### src/rtl/shadow_regfile.sv
// Shadow architectural register file: one write port, one async read port, x0 reads zero.
`default_nettype none

module shadow_regfile #(
  parameter int XLEN  = 32,
  parameter int NREGS = 32
) (
  input  logic                     clk,
  input  logic                     rst_n,
  input  logic                     clr_i,
  input  logic                     we_i,
  input  logic [$clog2(NREGS)-1:0] waddr_i,
  input  logic [XLEN-1:0]          wdata_i,
  input  logic [$clog2(NREGS)-1:0] raddr_i,
  output logic [XLEN-1:0]          rdata_o
);

  localparam int REG_W = $clog2(NREGS);

  logic [XLEN-1:0] regs_q [NREGS-1:1];

  // x0 has no storage; clear has priority so a run always starts from zero
  for (genvar g = 1; g < NREGS; g++) begin : g_reg
    always_ff @(posedge clk or negedge rst_n) begin
      if (!rst_n) begin
        regs_q[g] <= '0;
      end else if (clr_i) begin
        regs_q[g] <= '0;
      end else if (we_i && (waddr_i == REG_W'(g))) begin
        regs_q[g] <= wdata_i;
      end
    end
  end

  always_comb begin
    rdata_o = '0;
    if (raddr_i != '0) begin
      rdata_o = regs_q[raddr_i];
    end
  end

endmodule

`default_nettype wire

### config.mk
export PLATFORM = ihp-sg13g2
export DESIGN_NAME = shadow_regfile
export DESIGN_NICKNAME = d
export VERILOG_FILES = /design/src/rtl/shadow_regfile.sv
export SDC_FILE = /design/constraint.sdc
export NUM_CORES = 1
export LEC_CHECK = 0
export BUFFER_PORTS_ARGS = -buffer_cell sg13g2_buf_2
export CAP_MARGIN = 10
export CORE_ASPECT_RATIO = 2
export CORE_MARGIN = 22
export CORE_UTILIZATION = 63
export DETAILED_ROUTE_END_ITERATION = 10
export PLACE_DENSITY = 0.83
export SYNTH_ARGS = -nofsm -noshare
export SYNTH_HDL_FRONTEND = slang
export SYNTH_SLANG_ARGS = --single-unit
export TNS_END_PERCENT = 10
### constraint.sdc
create_clock -name clk -period 1.25 [get_ports clk]
set_input_delay 0.1875 -clock clk [delete_from_list [all_inputs] [get_ports clk]]
set_output_delay 0.1875 -clock clk [all_outputs]
set_load 0.01 [all_outputs]
Word-level counts from Yosys, hierarchy flattened
Index checks and enable logic that the tools add are counted.

Flip-flop bits (word level): 992. Output and inout port bits: 32. Bits of input ports: 46.

Reduce and logical (&&, ||, !) cells: 63. Equality and inequality tests: 31. Muxes and demuxes: 65. Order comparisons: 1.

Operators by type and width (number): $mux W32 (64); $bmux W32 S5 (1); $eq A5 B5 Y1 const B (16); $reduce_bool A2 Y1 (31); $eq A5 B4 Y1 const B (8); $logic_and A1 B1 Y1 (31); $eq A5 B3 Y1 const B (4); $eq A5 B2 Y1 const B (2); $lt A5 B6 Y1 const B (1); $eq A5 B1 Y1 const B (1); $reduce_bool A5 Y1 (1).

Depth between registers and ports, before layout
Gate-level depths: netlist of run 1.

Depth after elaboration: 4. Depth in mapped cells: 10. Depth with buffers taken out: 5.

Worst setup path before layout of run 1
Ideal clock, no wire load.

Path kind: input -> output. Start point: input raddr_i[2]. End point: output rdata_o[10]. Path buffers: 3. Cell stages on the path: 6. Arrival: 1050 ps. Setup slack: 12 ps. Cell sequence: buf_4 -> buf_4 -> buf_4 -> mux4_1 -> a22oi_1 -> nand4_1.

Word-level cells in the longest chain between the ends: 3. Elaborated cells between the ends (all ways): 4. Those cells by class: 3 x mux; 1 x reduce/logical.

Ends and longest elaborated chain: from (decl) (RTL line 14) `input logic [$clog2(NREGS)-1:0] raddr_i,`; $bmux W32 S5 (RTL line 38) `rdata_o = regs_q[raddr_i];`; $mux W32 (not written as such) (RTL line 38); $mux W32 * (RTL line 37) `if (raddr_i != '0) begin`; to (decl) (RTL line 15) `output logic [XLEN-1:0] rdata_o`.

Every way passes the cells marked *; elsewhere a longest branch is shown, timed or not. The select of a mux whose other input is x is not followed.

Worst setup path in the final report of run 1
Start point: register regs_q[199] (netlist bit). End point: output rdata_o[7].

Word-level cells in the longest chain between the ends: 3.

Ends and longest elaborated chain: from (decl) (RTL line 20) `logic [XLEN-1:0] regs_q [NREGS-1:1];`; from (signal, indexed assignment) (RTL line 30) `regs_q[g] <= wdata_i;`; $bmux W32 S5 (RTL line 38); $mux W32 (not written as such) (RTL line 38); $mux W32 (RTL line 37).

No other way between the ends. The select of a mux whose other input is x is not followed.

==> results of run 1 <==
-- cell usage in the layout (no fill, tap or decap), types with 48 or more instances in the layout --
| master | synthesis | routed |
|---|---|---|
| mux2_1 | 62 | 62 |
| nand2_1 | 1692 | 1683 |
| a21oi_2 | 228 | 231 |
| dfrbpq_1 | 992 | 972 |
| a21oi_1 | 780 | 777 |
| mux4_1 | 193 | 193 |
| a22oi_1 | 109 | 109 |
| buf_2 | 71 | 335 |
| buf_4 | 142 | 136 |
| o21ai_1 | 64 | 64 |
| buf_1 | 206 | 599 |
| nand2b_1 | 48 | 48 |
| nand2_2 | 336 | 345 |
| buf_16 | 71 | 229 |
| buf_8 | 134 | 277 |
-- final cells by class --
type                            instances  area (µm²)
Sequential cell                       992       48600
Timing Repair Buffer                 1417       18500
Fill cell                            5306       40600
Inverter                                2        10.9
Clock buffer                          177        8030
Multi-Input combinational cell       3708       39100
-- routing by layer --
metal | part of all wire | vias to the layer above | wire length (µm)
Metal3 | 0.34 | 6518 | 101000
Metal5 | 0.0039 | - | 1160
Metal1 | - | 20800 | -
Metal2 | 0.43 | 25200 | 130000
Metal4 | 0.22 | 230 | 66300
-- repair_timing --
action	CTS	global route
pin swaps	38	10
endpoints found under the setup margin	32	32
endpoints found under the hold margin	34	1
setup buffers	5	0
gates resized for setup	73	12
hold buffers	17	1
-- logic make-up after synthesis --
group | share of synthesized area
compound gates | 0.127
buf+inv | 0.108
flops | 0.495
mux | 0.0863
simple gates | 0.184
-- power by group through the flow --
stage	logic [mW]	clock network (mW)	registers (mW)
floorplan	2.37	0	43.7
finish	4.71	31.3	43.4
CTS	4.52	30.7	43.4
global placement	4.20	0	43.7
detailed placement	4.28	0	43.7
global route	4.85	31.9	43.4
-- worst max-delay path by stage --
stage,from,to
floorplan,raddr_i[2],rdata_o[10]
finish,regs_q[199],rdata_o[7]
global route,regs_q[71],rdata_o[7]
detailed placement,raddr_i[0],rdata_o[10]
global placement,raddr_i[0],rdata_o[10]
CTS,regs_q[199],rdata_o[7]
-- metrics by stage --
| stage | total power, mW | hold WS (ns) | cell area, µm² |
|---|---|---|---|
| floorplan | 46.1 | 0.275 | 98200 |
| global placement | 47.9 | 0.281 | 105000 |
| detailed placement | 48.0 | 0.287 | 106000 |
| CTS | 78.6 | 0.00181 | 114000 |
| global route | 80.1 | 0.00502 | 114000 |
| finish | 79.4 | 0.0822 | 114000 |
-- worst max-delay path: stages, from the launching register on --
cell,delay [ns]
dfrbpq_2,0.20
mux4_1,0.23
o21ai_1,0.17
a21oi_2,0.08
a221oi_1,0.23
buf_2,0.16
nand4_1,0.14
buf_2,0.16
==> metrics.txt, run 1 <==
# TYPE chip_impl_metric gauge
chip_impl_metric{name="cellPowerDensity",unit="mW/mm²"} 695
chip_impl_metric{name="seq_total_area_yosys",unit=""} 0.495
chip_impl_info{name="end_kind",value="output pin"} 1
chip_impl_metric{name="p_leak",unit="nW"} 3690
chip_impl_metric{name="final_cells",unit=""} 6296
chip_impl_metric{name="report.final.slew_viol_count",unit=""} 0
chip_impl_metric{name="insertedDiodeCount",unit=""} 0
chip_impl_metric{name="postSynthAreaPerCell",unit="µm²"} 18.4
chip_impl_metric{name="pwr-share-seq",unit=""} 0.546
chip_impl_metric{name="gr-usage-metal2",unit=""} 0.499
chip_impl_info{name="library_cell_with_the_largest_summed_area_after_synthesis",value="dfrbpq_1"} 1
chip_impl_metric{name="row_count",unit=""} 147
chip_impl_metric{name="clock_power_share",unit=""} 0.394
chip_impl_info{name="top_register",value="regs_q"} 1
chip_impl_metric{name="drv_fanout",unit=""} 1
chip_impl_metric{name="worstMarginPinSlew",unit="ns"} 0.555
chip_impl_metric{name="cts_buffer_depth",unit=""} 4
chip_impl_metric{name="yosysTopAreaCellShare",unit=""} 0.495
chip_impl_metric{name="post-route-min-period",unit="ns"} 1.95
chip_impl_metric{name="postSynthRegisterBits",unit=""} 992
chip_impl_metric{name="initial_core_utilization",unit=""} 0.634
chip_impl_info{name="hold_path.class",value="input port to register"} 1
chip_impl_metric{name="final_layout_size_suffix_gt1_frac",unit=""} 0.255
chip_impl_metric{name="synth_cell_types",unit=""} 33
chip_impl_metric{name="die_height",unit="µm"} 602
chip_impl_metric{name="largest_register_ffs",unit=""} 992
chip_impl_info{name="regToRegStartpoint",value="regs_q[297]"} 1
chip_impl_info{name="failed_checks",value="fanout limit, setup timing"} 1
chip_impl_metric{name="first_global_vias",unit=""} 48300
chip_impl_metric{name="worst_reg2reg_setup_slack",unit="ns"} 0.58
chip_impl_metric{name="first_pass_detailed_route_iteration_total",unit=""} 6
chip_impl_metric{name="hpwl",unit="µm"} 193000
chip_impl_metric{name="synth_area",unit="mm²"} 0.0982
chip_impl_metric{name="fin_crit_sh",unit=""} 1.56
chip_impl_info{name="layout_top_registers",value="regs_q: 992 flops"} 1
chip_impl_metric{name="fp.coreArea",unit="mm²"} 0.155
chip_impl_metric{name="clock_sink_count",unit=""} 992
chip_impl_metric{name="syn_inst",unit=""} 5326
chip_impl_metric{name="portion_of_total_power_attributed_to_combinational_logic",unit=""} 0.059
chip_impl_metric{name="buffer_ports.inserted",unit=""} 77
chip_impl_metric{name="whs_path_depth",unit=""} 3
chip_impl_info{name="startpoint_of_the_worst_hold_path",value="wdata_i[7]"} 1
chip_impl_metric{name="worst_slack_setup_final",unit="ns"} -0.705
chip_impl_metric{name="fin_nets",unit=""} 6340
chip_impl_metric{name="die_footprint",unit="mm²"} 0.195
chip_impl_info{name="critical_path.reg2reg.endpoint",value="regs_q[297]"} 1
chip_impl_metric{name="maximum_number_of_pins_on_one_net_before_global_route_repair",unit=""} 17
chip_impl_metric{name="synth.yosys.warnings",unit=""} 1
chip_impl_metric{name="cp_data_arrival_time",unit="ns"} 1.77
chip_impl_info{name="clockRootBuffer",value="buf_16"} 1
chip_impl_metric{name="clkTransAtPathRegs",unit="ns"} 0.03
chip_impl_metric{name="overflow",unit=""} 0
chip_impl_metric{name="worst-endpoint-required",unit="ns"} 1.06
chip_impl_info{name="timing.hold.worst_endpoint",value="regs_q[199]"} 1
chip_impl_metric{name="flow.area_growth_from_synthesis",unit="%"} 16.4
chip_impl_metric{name="pin_count",unit=""} 78
chip_impl_metric{name="total_detailed_routing_wirelength",unit="µm"} 299000
chip_impl_metric{name="initialDrtViolationCount",unit=""} 6648
chip_impl_metric{name="vias_per_cell",unit=""} 8.39
chip_impl_metric{name="fmax",unit="MHz"} 512
chip_impl_metric{name="tap-cell-count",unit=""} 0
chip_impl_info{name="status",value="finished with violations"} 1
chip_impl_metric{name="gr_layer_usage_metal3",unit=""} 0.230
chip_impl_metric{name="internal_power",unit="mW"} 65.9
chip_impl_info{name="synth.top_cells.by_count",value="nand2_1, dfrbpq_1, a21oi_1"} 1
chip_impl_metric{name="first_pass_grt_wire_length",unit="µm"} 425000
chip_impl_metric{name="hold_viol",unit=""} 0
chip_impl_metric{name="max-cap-violations",unit=""} 0
chip_impl_metric{name="pre_cts_slack",unit="ns"} -0.677
chip_impl_metric{name="vdd_drop_max",unit="V"} 0.0224
chip_impl_metric{name="antenna_found_initial",unit=""} 1
chip_impl_metric{name="clkLatencyLatePin",unit="ns"} 0.40
chip_impl_info{name="synth.area.top_cells",value="dfrbpq_1, nand2_1, mux4_1"} 1
chip_impl_metric{name="cts_htree_levels",unit=""} 5
chip_impl_metric{name="placedCellCount",unit=""} 6097
chip_impl_metric{name="r2r.worst_path.cells",unit=""} 3
chip_impl_info{name="cts_tree",value="built"} 1
chip_impl_metric{name="switching_pwr",unit="mW"} 13.5
chip_impl_metric{name="detail_route.wl_per_cell",unit="µm"} 47.4
chip_impl_metric{name="ant_nets",unit=""} 0
chip_impl_metric{name="setup_violations",unit=""} 32
chip_impl_metric{name="clock-skew-final",unit="ns"} 0
chip_impl_metric{name="chipWidth",unit="µm"} 323
chip_impl_metric{name="final_core_util",unit=""} 0.738
chip_impl_metric{name="synth_nets",unit=""} 5372
chip_impl_metric{name="critPathMaxFanout",unit=""} 2
chip_impl_info{name="critPathKind",value="register to output pin"} 1
chip_impl_metric{name="grt.metal4_usage",unit=""} 0.0921
chip_impl_metric{name="detailroute.via_count",unit=""} 52800
chip_impl_info{name="rsz0062_at_grt",value="yes"} 1
chip_impl_metric{name="place.gp.congestion",unit=""} 0.523
chip_impl_metric{name="grt.total_usage",unit=""} 0.196
chip_impl_info{name="grt_busiest_layer",value="Metal2"} 1
chip_impl_metric{name="drc_errors",unit=""} 0
chip_impl_metric{name="relSlewSlack",unit=""} 0.779
chip_impl_metric{name="cts_buffers",unit=""} 173
chip_impl_metric{name="switching_share",unit=""} 0.170
chip_impl_info{name="dominantRegCellSynth",value="dfrbpq_1"} 1
chip_impl_info{name="synth_most_common_cell",value="nand2_1"} 1
chip_impl_info{name="crit_path_launch_type",value="register"} 1
chip_impl_metric{name="timing.setup.tns",unit="ns"} -15.28
(Power assumes the default switching activity.)
==> run 2: changes to the inputs <==
ABC_AREA = 1   (was unset)
CORE_UTILIZATION = 62   (was 63)
PLACE_DENSITY = 0.82   (was 0.83)
==> run 2 against run 1 <==
Critical path depth grew 5. Hold slack improved by 0.0024 ns. Wire length down 7.2%. The run still ends with fanout limit, setup timing unresolved. Via count decreased by 0.99%. Utilization fell by 1.6 points. Flip-flop and latch count unchanged. First-iteration DRC count fell by 9.7%. Final cell count is 10% higher.
==> metrics.txt, run 2 <==
# TYPE chip_impl_metric gauge
chip_impl_metric{name="clock-skew-final",unit="ns"} 0
chip_impl_metric{name="tap-cell-count",unit=""} 0
chip_impl_metric{name="vias_per_cell",unit=""} 7.52
chip_impl_metric{name="relSlewSlack",unit=""} 0.869
chip_impl_metric{name="insertedDiodeCount",unit=""} 0
chip_impl_info{name="crit_path_launch_type",value="input port"} 1
chip_impl_metric{name="die_height",unit="µm"} 602
chip_impl_metric{name="metal4_wirelength",unit="µm"} 54600
chip_impl_info{name="timing.hold.worst_endpoint",value="regs_q[722]"} 1
chip_impl_metric{name="detailroute.via_count",unit=""} 52300
chip_impl_info{name="crit_slowest_cell",value="nand3_1"} 1
chip_impl_metric{name="cp_data_arrival_time",unit="ns"} 1.50
chip_impl_metric{name="vdd_drop_max",unit="V"} 0.0769
chip_impl_info{name="critical_path.reg2reg.endpoint",value="regs_q[837]"} 1
chip_impl_metric{name="max_stage_delay",unit="ns"} 0.17
chip_impl_info{name="regToRegStartpoint",value="regs_q[837]"} 1
chip_impl_info{name="rsz0062_at_grt",value="yes"} 1
chip_impl_metric{name="initial_core_utilization",unit=""} 0.624
chip_impl_metric{name="drc_errors",unit=""} 0
chip_impl_metric{name="chipWidth",unit="µm"} 323
chip_impl_info{name="failed_checks",value="fanout limit, setup timing"} 1
chip_impl_metric{name="grt.total_usage",unit=""} 0.182
chip_impl_metric{name="overflow",unit=""} 0
chip_impl_metric{name="p_leak",unit="nW"} 3860
chip_impl_metric{name="fin_crit_sh",unit=""} 1.35
chip_impl_metric{name="cellPowerDensity",unit="mW/mm²"} 777
chip_impl_metric{name="cts_buffer_depth",unit=""} 4
chip_impl_info{name="synth.top_cells.by_count",value="nand2_1, o21ai_1, dfrbpq_1"} 1
chip_impl_info{name="startpoint_of_the_worst_hold_path",value="wdata_i[18]"} 1
chip_impl_metric{name="seq_total_area_yosys",unit=""} 0.503
chip_impl_metric{name="antenna_found_initial",unit=""} 0
chip_impl_metric{name="first_global_vias",unit=""} 47600
chip_impl_metric{name="hpwl",unit="µm"} 192000
chip_impl_metric{name="detail_route.wl_per_cell",unit="µm"} 39.8
chip_impl_metric{name="worst_reg2reg_setup_slack",unit="ns"} 0.66
chip_impl_metric{name="fmax",unit="MHz"} 592
chip_impl_metric{name="fin_nets",unit=""} 7001
chip_impl_metric{name="timing.critical_path.buf_inv",unit=""} 6
chip_impl_metric{name="cts_htree_levels",unit=""} 5
chip_impl_metric{name="postSynthAreaPerCell",unit="µm²"} 16.2
chip_impl_info{name="synth_most_common_cell",value="nand2_1"} 1
chip_impl_info{name="worst_path_dominant_cell_family",value="buffers and inverters"} 1
chip_impl_metric{name="drv_fanout",unit=""} 1
chip_impl_metric{name="first_pass_grt_wire_length",unit="µm"} 397000
chip_impl_metric{name="initialDrtViolationCount",unit=""} 6002
chip_impl_metric{name="placed_area",unit="mm²"} 0.103
chip_impl_info{name="clockRootBuffer",value="buf_16"} 1
chip_impl_metric{name="flow.area_growth_from_synthesis",unit="%"} 15.8
chip_impl_metric{name="post-route-min-period",unit="ns"} 1.69
chip_impl_info{name="top_register",value="regs_q"} 1
chip_impl_metric{name="clkTransAtPathRegs",unit="ns"} 0.02
chip_impl_metric{name="critPathMaxFanout",unit=""} 8
chip_impl_metric{name="synth_area",unit="mm²"} 0.0967
chip_impl_metric{name="yosysTopAreaCellShare",unit=""} 0.503
chip_impl_metric{name="pre_cts_slack",unit="ns"} -1.00
chip_impl_metric{name="place.gp.congestion",unit=""} 0.525
chip_impl_metric{name="cts_buffers",unit=""} 173
chip_impl_info{name="hold_path.class",value="input port to register"} 1
chip_impl_metric{name="largest_register_ffs",unit=""} 992
chip_impl_metric{name="fillers",unit=""} 5806
chip_impl_metric{name="final_layout_size_suffix_gt1_frac",unit=""} 0.204
chip_impl_metric{name="worst_slack_setup_final",unit="ns"} -0.438
chip_impl_metric{name="max-cap-violations",unit=""} 0
chip_impl_info{name="final_common_cell",value="nand2_1"} 1
chip_impl_metric{name="synth.yosys.warnings",unit=""} 1
chip_impl_info{name="library_cell_with_the_largest_summed_area_after_synthesis",value="dfrbpq_1"} 1
chip_impl_metric{name="clock_sink_count",unit=""} 992
chip_impl_info{name="critPathKind",value="input port to output pin"} 1
chip_impl_info{name="layout_common_cells",value="nand2_1, o21ai_1, dfrbpq_1, buf_1, inv_1"} 1
chip_impl_metric{name="synth_nets",unit=""} 5998
chip_impl_info{name="cts_tree",value="built"} 1
chip_impl_metric{name="maximum_number_of_pins_on_one_net_before_global_route_repair",unit=""} 17
chip_impl_info{name="dominantRegCellSynth",value="dfrbpq_1"} 1
chip_impl_metric{name="detail_route.wirelength.metal2",unit="µm"} 121000
chip_impl_metric{name="pin_count",unit=""} 78
chip_impl_info{name="layout_top_registers",value="regs_q: 992 flops"} 1
chip_impl_info{name="critical-path-top-cell-by-count",value="buf_8"} 1
chip_impl_metric{name="worstMarginPinSlew",unit="ns"} 0.328
chip_impl_metric{name="synth_cell_types",unit=""} 27
chip_impl_metric{name="worst-endpoint-required",unit="ns"} 1.06
chip_impl_metric{name="postSynthRegisterBits",unit=""} 992
chip_impl_metric{name="ant_nets",unit=""} 0
chip_impl_metric{name="syn_inst",unit=""} 5952
chip_impl_info{name="cp_cell_sequence",value="buf_8, buf_4, buf_8, buf_8, buf_1, o21ai_1, o21ai_1, nand2_1, nand2b_2, nand3_1, nand2_2, buf_8"} 1
chip_impl_info{name="status",value="finished with violations"} 1
chip_impl_info{name="end_kind",value="output pin"} 1
chip_impl_metric{name="clkLatencyLatePin",unit="ns"} 0.40
chip_impl_metric{name="die_footprint",unit="mm²"} 0.195
chip_impl_metric{name="wire_length_on_metal3",unit="µm"} 100000
chip_impl_info{name="synth.area.top_cells",value="dfrbpq_1, nand2_1, o21ai_1"} 1
chip_impl_metric{name="total_detailed_routing_wirelength",unit="µm"} 277000
chip_impl_info{name="top_layer",value="Metal5"} 1
chip_impl_metric{name="report.final.slew_viol_count",unit=""} 0
chip_impl_metric{name="fp.coreArea",unit="mm²"} 0.155
chip_impl_metric{name="whs_path_depth",unit=""} 3
chip_impl_metric{name="design_area",unit="mm²"} 0.112
chip_impl_metric{name="hold_viol",unit=""} 0
chip_impl_metric{name="row_count",unit=""} 147
chip_impl_metric{name="setup_violations",unit=""} 32
chip_impl_metric{name="r2r.worst_path.cells",unit=""} 2
chip_impl_metric{name="first_pass_detailed_route_iteration_total",unit=""} 5
chip_impl_metric{name="buffer_ports.inserted",unit=""} 77
## run 2: cell types whose count changed in the layout (fill, tap and decap cells not counted), moves of 166 or more
| cell | delta |
|---|---|
| nand3_1 | +205 |
| nor2_1 | +166 |
| a21oi_1 | -540 |
| nand2_2 | -239 |
| inv_1 | +370 |
| o21ai_1 | +1203 |
| mux4_1 | -193 |
## run 2: tightest hold or removal path: stages
cell and delay, ns:
buf_2 0.06, nand2_2 0.10, o21ai_1 0.10
## run 2: area by class of cell
type	instances	area, µm²	share of cell area
Sequential cell	992	48600	0.434
Multi-Input combinational cell	3967	33500	0.299
Clock buffer	177	8030	0.0718
Timing Repair Buffer	1368	19000	0.169
Inverter	453	2830	0.0253
## run 2: cells by family after synthesis
logic type,share of synthesized area
simple gates,0.190
compound gates,0.152
mux,0.000188
buf+inv,0.155
flops,0.503
## run 2: worst max-delay path by stage
stage / startpoint / to / slack (ns) / depth (start not counted)
CTS: regs_q[277] / rdata_o[21] / -0.42 / 8
finish: raddr_i[2] / rdata_o[20] / -0.44 / 12
global route: regs_q[295] / rdata_o[7] / -0.57 / 9
floorplan: raddr_i[0] / rdata_o[13] / 0.08 / 11
global placement: raddr_i[2] / rdata_o[0] / -0.70 / 12
detailed placement: raddr_i[2] / rdata_o[0] / -1.0 / 14
## run 2: layer usage
layer   up-vias  global-route usage
Metal4      196              0.0709
Metal5        -            0.000710
Metal2    24500               0.452
Metal1    22100                   -
Metal3     5521               0.232
## run 2: stage by stage
| step | hold WS [ns] | setup TNS (ns) | total power, mW | util | instances |
|---|---|---|---|---|---|
| final | 0.0846 | -10.23 | 86.9 | 0.722 | 6957 |
| after global routing | 0.00395 | -14.12 | 88.3 | 0.722 | 6957 |
| after CTS | 0.00454 | -11.13 | 86.1 | 0.721 | 6955 |
| after detailed placement | 0.278 | -48.49 | 55.3 | 0.663 | 6770 |
| after global placement | 0.273 | -35.99 | 55.0 | 0.662 | 6766 |
| after floorplan | 0.264 | 0 | 51.9 | - | 5952 |
## run 2: report_power, final
group	internal [mW]	switching, mW
Clock	20.6	10.3
Combinational	3.55	5.68
Sequential	45.9	0.857
Total	70.1	16.8
## run 2: repair_timing
item                                   4_1_cts  5_1_grt
endpoints found under the hold margin        2        0
hold buffers                                 2        0
setup endpoints to repair                   32       37
resized for setup                          167       43
pin swaps                                   51       26
setup buffers                               10        2
==> run 3: changes to the inputs <==
PLACE_DENSITY = 0.92   (was 0.82)
SETUP_SLACK_MARGIN = 0.05   (was unset)
TNS_END_PERCENT = 30   (was 10)
==> run 3 against run 2 <==
The run still ends with fanout limit, setup timing unresolved. Non-clock buffer count down 3. Largest power group unchanged. Sequential power up 0.9%. Count of clock-buffer cells in the layout unchanged. Via count up 24%. Combinational power up 21%. Sequential share of layout area down 0.34 points. Global-route usage up 6.4 points. Highest routed layer unchanged. Wire length up 46%. Critical path depth unchanged. Final area up 0.84%.
==> metrics.txt, run 3 (synthesis gave the netlist of run 2 again) <==
# TYPE chip_impl_metric gauge
chip_impl_info{name="rsz0062_at_grt",value="yes"} 1
chip_impl_metric{name="clock_sink_count",unit=""} 992
chip_impl_metric{name="placed_area",unit="mm²"} 0.103
chip_impl_metric{name="hold_viol",unit=""} 0
chip_impl_metric{name="row_count",unit=""} 147
chip_impl_metric{name="first_pass_grt_wire_length",unit="µm"} 521000
chip_impl_metric{name="max_stage_delay",unit="ns"} 0.19
chip_impl_metric{name="grt.total_usage",unit=""} 0.246
chip_impl_info{name="crit_slowest_cell",value="o21ai_1"} 1
chip_impl_metric{name="report.final.slew_viol_count",unit=""} 0
chip_impl_metric{name="drc_errors",unit=""} 0
chip_impl_metric{name="pwr-share-seq",unit=""} 0.520
chip_impl_metric{name="cts_htree_levels",unit=""} 5
chip_impl_metric{name="post-route-min-period",unit="ns"} 1.90
chip_impl_metric{name="cts_buffers",unit=""} 173
chip_impl_metric{name="placedCellCount",unit=""} 6759
chip_impl_metric{name="final_layout_size_suffix_gt1_frac",unit=""} 0.218
chip_impl_metric{name="timing.setup.tns",unit="ns"} -17.12
chip_impl_metric{name="cp_data_arrival_time",unit="ns"} 1.71
chip_impl_metric{name="initialDrtViolationCount",unit=""} 12300
chip_impl_info{name="critPathKind",value="input port to output pin"} 1
chip_impl_metric{name="flow.area_growth_from_synthesis",unit="%"} 16.7
chip_impl_info{name="layout_top_registers",value="regs_q: 992 flops"} 1
chip_impl_metric{name="die_footprint",unit="mm²"} 0.195
chip_impl_metric{name="tap-cell-count",unit=""} 0
chip_impl_metric{name="clkLatencyLatePin",unit="ns"} 0.41
chip_impl_metric{name="first_pass_detailed_route_iteration_total",unit=""} 8
chip_impl_metric{name="fin_total_pwr",unit="mW"} 90.8
chip_impl_metric{name="chipWidth",unit="µm"} 323
chip_impl_metric{name="fmax",unit="MHz"} 526
chip_impl_metric{name="final_cells",unit=""} 6957
chip_impl_metric{name="clock-skew-final",unit="ns"} 0
chip_impl_info{name="cp_cell_sequence",value="buf_4, buf_2, buf_16, buf_4, buf_1, o21ai_1, o21ai_1, nand2_1, nand2_1, nand3_1, nand2_2, buf_2"} 1
chip_impl_metric{name="switching_pwr",unit="mW"} 20.6
chip_impl_metric{name="clock_power_share",unit=""} 0.357
chip_impl_metric{name="relSlewSlack",unit=""} 0.832
chip_impl_metric{name="drv_fanout",unit=""} 1
chip_impl_info{name="failed_checks",value="fanout limit, setup timing"} 1
chip_impl_info{name="final_common_cell",value="nand2_1"} 1
chip_impl_metric{name="cellPowerDensity",unit="mW/mm²"} 805
chip_impl_metric{name="detailroute.via_count",unit=""} 64800
chip_impl_info{name="crit_path_launch_type",value="input port"} 1
chip_impl_metric{name="internal_power",unit="mW"} 70.3
chip_impl_metric{name="portion_of_total_power_attributed_to_combinational_logic",unit=""} 0.123
chip_impl_info{name="clockRootBuffer",value="buf_16"} 1
chip_impl_metric{name="p_leak",unit="nW"} 3990
chip_impl_metric{name="place.gp.congestion",unit=""} 0.553
chip_impl_metric{name="fp.coreArea",unit="mm²"} 0.155
chip_impl_metric{name="switching_share",unit=""} 0.227
chip_impl_metric{name="fin_crit_sh",unit=""} 1.52
chip_impl_metric{name="r2r.worst_path.cells",unit=""} 2
chip_impl_metric{name="pin_count",unit=""} 78
chip_impl_metric{name="initial_core_utilization",unit=""} 0.624
chip_impl_metric{name="final_core_util",unit=""} 0.728
chip_impl_metric{name="first_global_vias",unit=""} 56600
chip_impl_metric{name="design_area",unit="mm²"} 0.113
chip_impl_metric{name="fillers",unit=""} 4956
chip_impl_metric{name="die_height",unit="µm"} 602
chip_impl_metric{name="vdd_drop_max",unit="V"} 0.0523
chip_impl_info{name="layout_common_cells",value="nand2_1, o21ai_1, dfrbpq_1, buf_1, buf_8"} 1
chip_impl_metric{name="cts_buffer_depth",unit=""} 4
chip_impl_metric{name="clkTransAtPathRegs",unit="ns"} 0.03
chip_impl_metric{name="vias_per_cell",unit=""} 9.31
chip_impl_metric{name="buffer_ports.inserted",unit=""} 77
chip_impl_metric{name="total_detailed_routing_wirelength",unit="µm"} 405000
chip_impl_metric{name="fin_nets",unit=""} 6998
chip_impl_metric{name="maximum_number_of_pins_on_one_net_before_global_route_repair",unit=""} 17
chip_impl_info{name="status",value="finished with violations"} 1
chip_impl_metric{name="setup_violations",unit=""} 66
chip_impl_metric{name="worst-endpoint-required",unit="ns"} 1.06
chip_impl_metric{name="critPathMaxFanout",unit=""} 8
chip_impl_metric{name="largest_register_ffs",unit=""} 992
chip_impl_metric{name="ant_nets",unit=""} 0
chip_impl_metric{name="whs_path_depth",unit=""} 4
chip_impl_info{name="end_kind",value="output pin"} 1
chip_impl_metric{name="worst_slack_setup_final",unit="ns"} -0.651
chip_impl_info{name="top_register",value="regs_q"} 1
chip_impl_metric{name="max-cap-violations",unit=""} 0
chip_impl_info{name="cts_tree",value="built"} 1
chip_impl_metric{name="worstMarginPinSlew",unit="ns"} 0.422
chip_impl_info{name="hold_path.class",value="input port to register"} 1
chip_impl_metric{name="antenna_found_initial",unit=""} 1
chip_impl_metric{name="overflow",unit=""} 0
chip_impl_metric{name="detail_route.wl_per_cell",unit="µm"} 58.2
chip_impl_metric{name="hpwl",unit="µm"} 215000
run 3: final timing paths:
check / start / endpoint / slack (ns)
min reg2reg: regs_q[252] / regs_q[252] / 0.29
max: raddr_i[1] / rdata_o[25] / -0.65
max in group asynchronous: rst_n / regs_q[644] / 0.26
max reg2reg: regs_q[230] / regs_q[230] / 0.48
min in group asynchronous: rst_n / regs_q[183] / 0.29
min: wdata_i[17] / regs_q[945] / 0.09
run 3: power groups by stage:
stage	Clock [mW]	Combinational [mW]	Sequential (mW)
6_report	32.4	11.2	47.2
5_1_grt	32.6	11.1	47.2
4_1_cts	30.9	9.59	46.9
3_5_place_dp	0	8.68	47.0
3_3_place_gp	0	8.12	46.9
2_1_floorplan	0	5.22	46.7
run 3: layer usage:
layer,share of wire,GRT usage,vias to the layer above,wire (µm)
Metal5,0.027,0.00218,-,11100
Metal4,0.33,0.198,2351,132000
Metal3,0.32,0.284,11700,128000
Metal2,0.33,0.544,28800,135000
Metal1,-,-,22000,-
run 3: worst max-delay path, delay by kind of cell:
kind / cells / cell delay [ns]
buf+inv: 6 / 0.72
simple gates: 4 / 0.50
compound gates: 2 / 0.29
run 3: what timing repair did:
| item | in CTS | in global routing |
|---|---|---|
| setup endpoints to repair | 32 | 33 |
| setup buffers | 9 | 9 |
| hold buffers | 5 | 1 |
| endpoints found under the hold margin | 11 | 1 |
| gates resized for setup | 204 | 137 |
| pin swaps | 68 | 63 |
run 3: stage by stage:
step	hold WS (ns)	setup WS [ns]
2_1_floorplan	0.264	0.0826
5_1_grt	-0.000344	-0.671
6_report	0.0855	-0.651
3_5_place_dp	0.280	-0.812
3_3_place_gp	0.274	-0.579
4_1_cts	0.00938	-0.520
run 3: final cells by class:
| class | instances | area, µm² | area share |
|---|---|---|---|
| multi-input combinational | 3967 | 33900 | 0.300 |
| sequential | 992 | 48600 | 0.431 |
| antenna | 3 | 16.3 | 0.000145 |
| clock buffer | 177 | 8030 | 0.0712 |
| inverter | 453 | 2900 | 0.0257 |
| timing repair buffer | 1365 | 19400 | 0.172 |
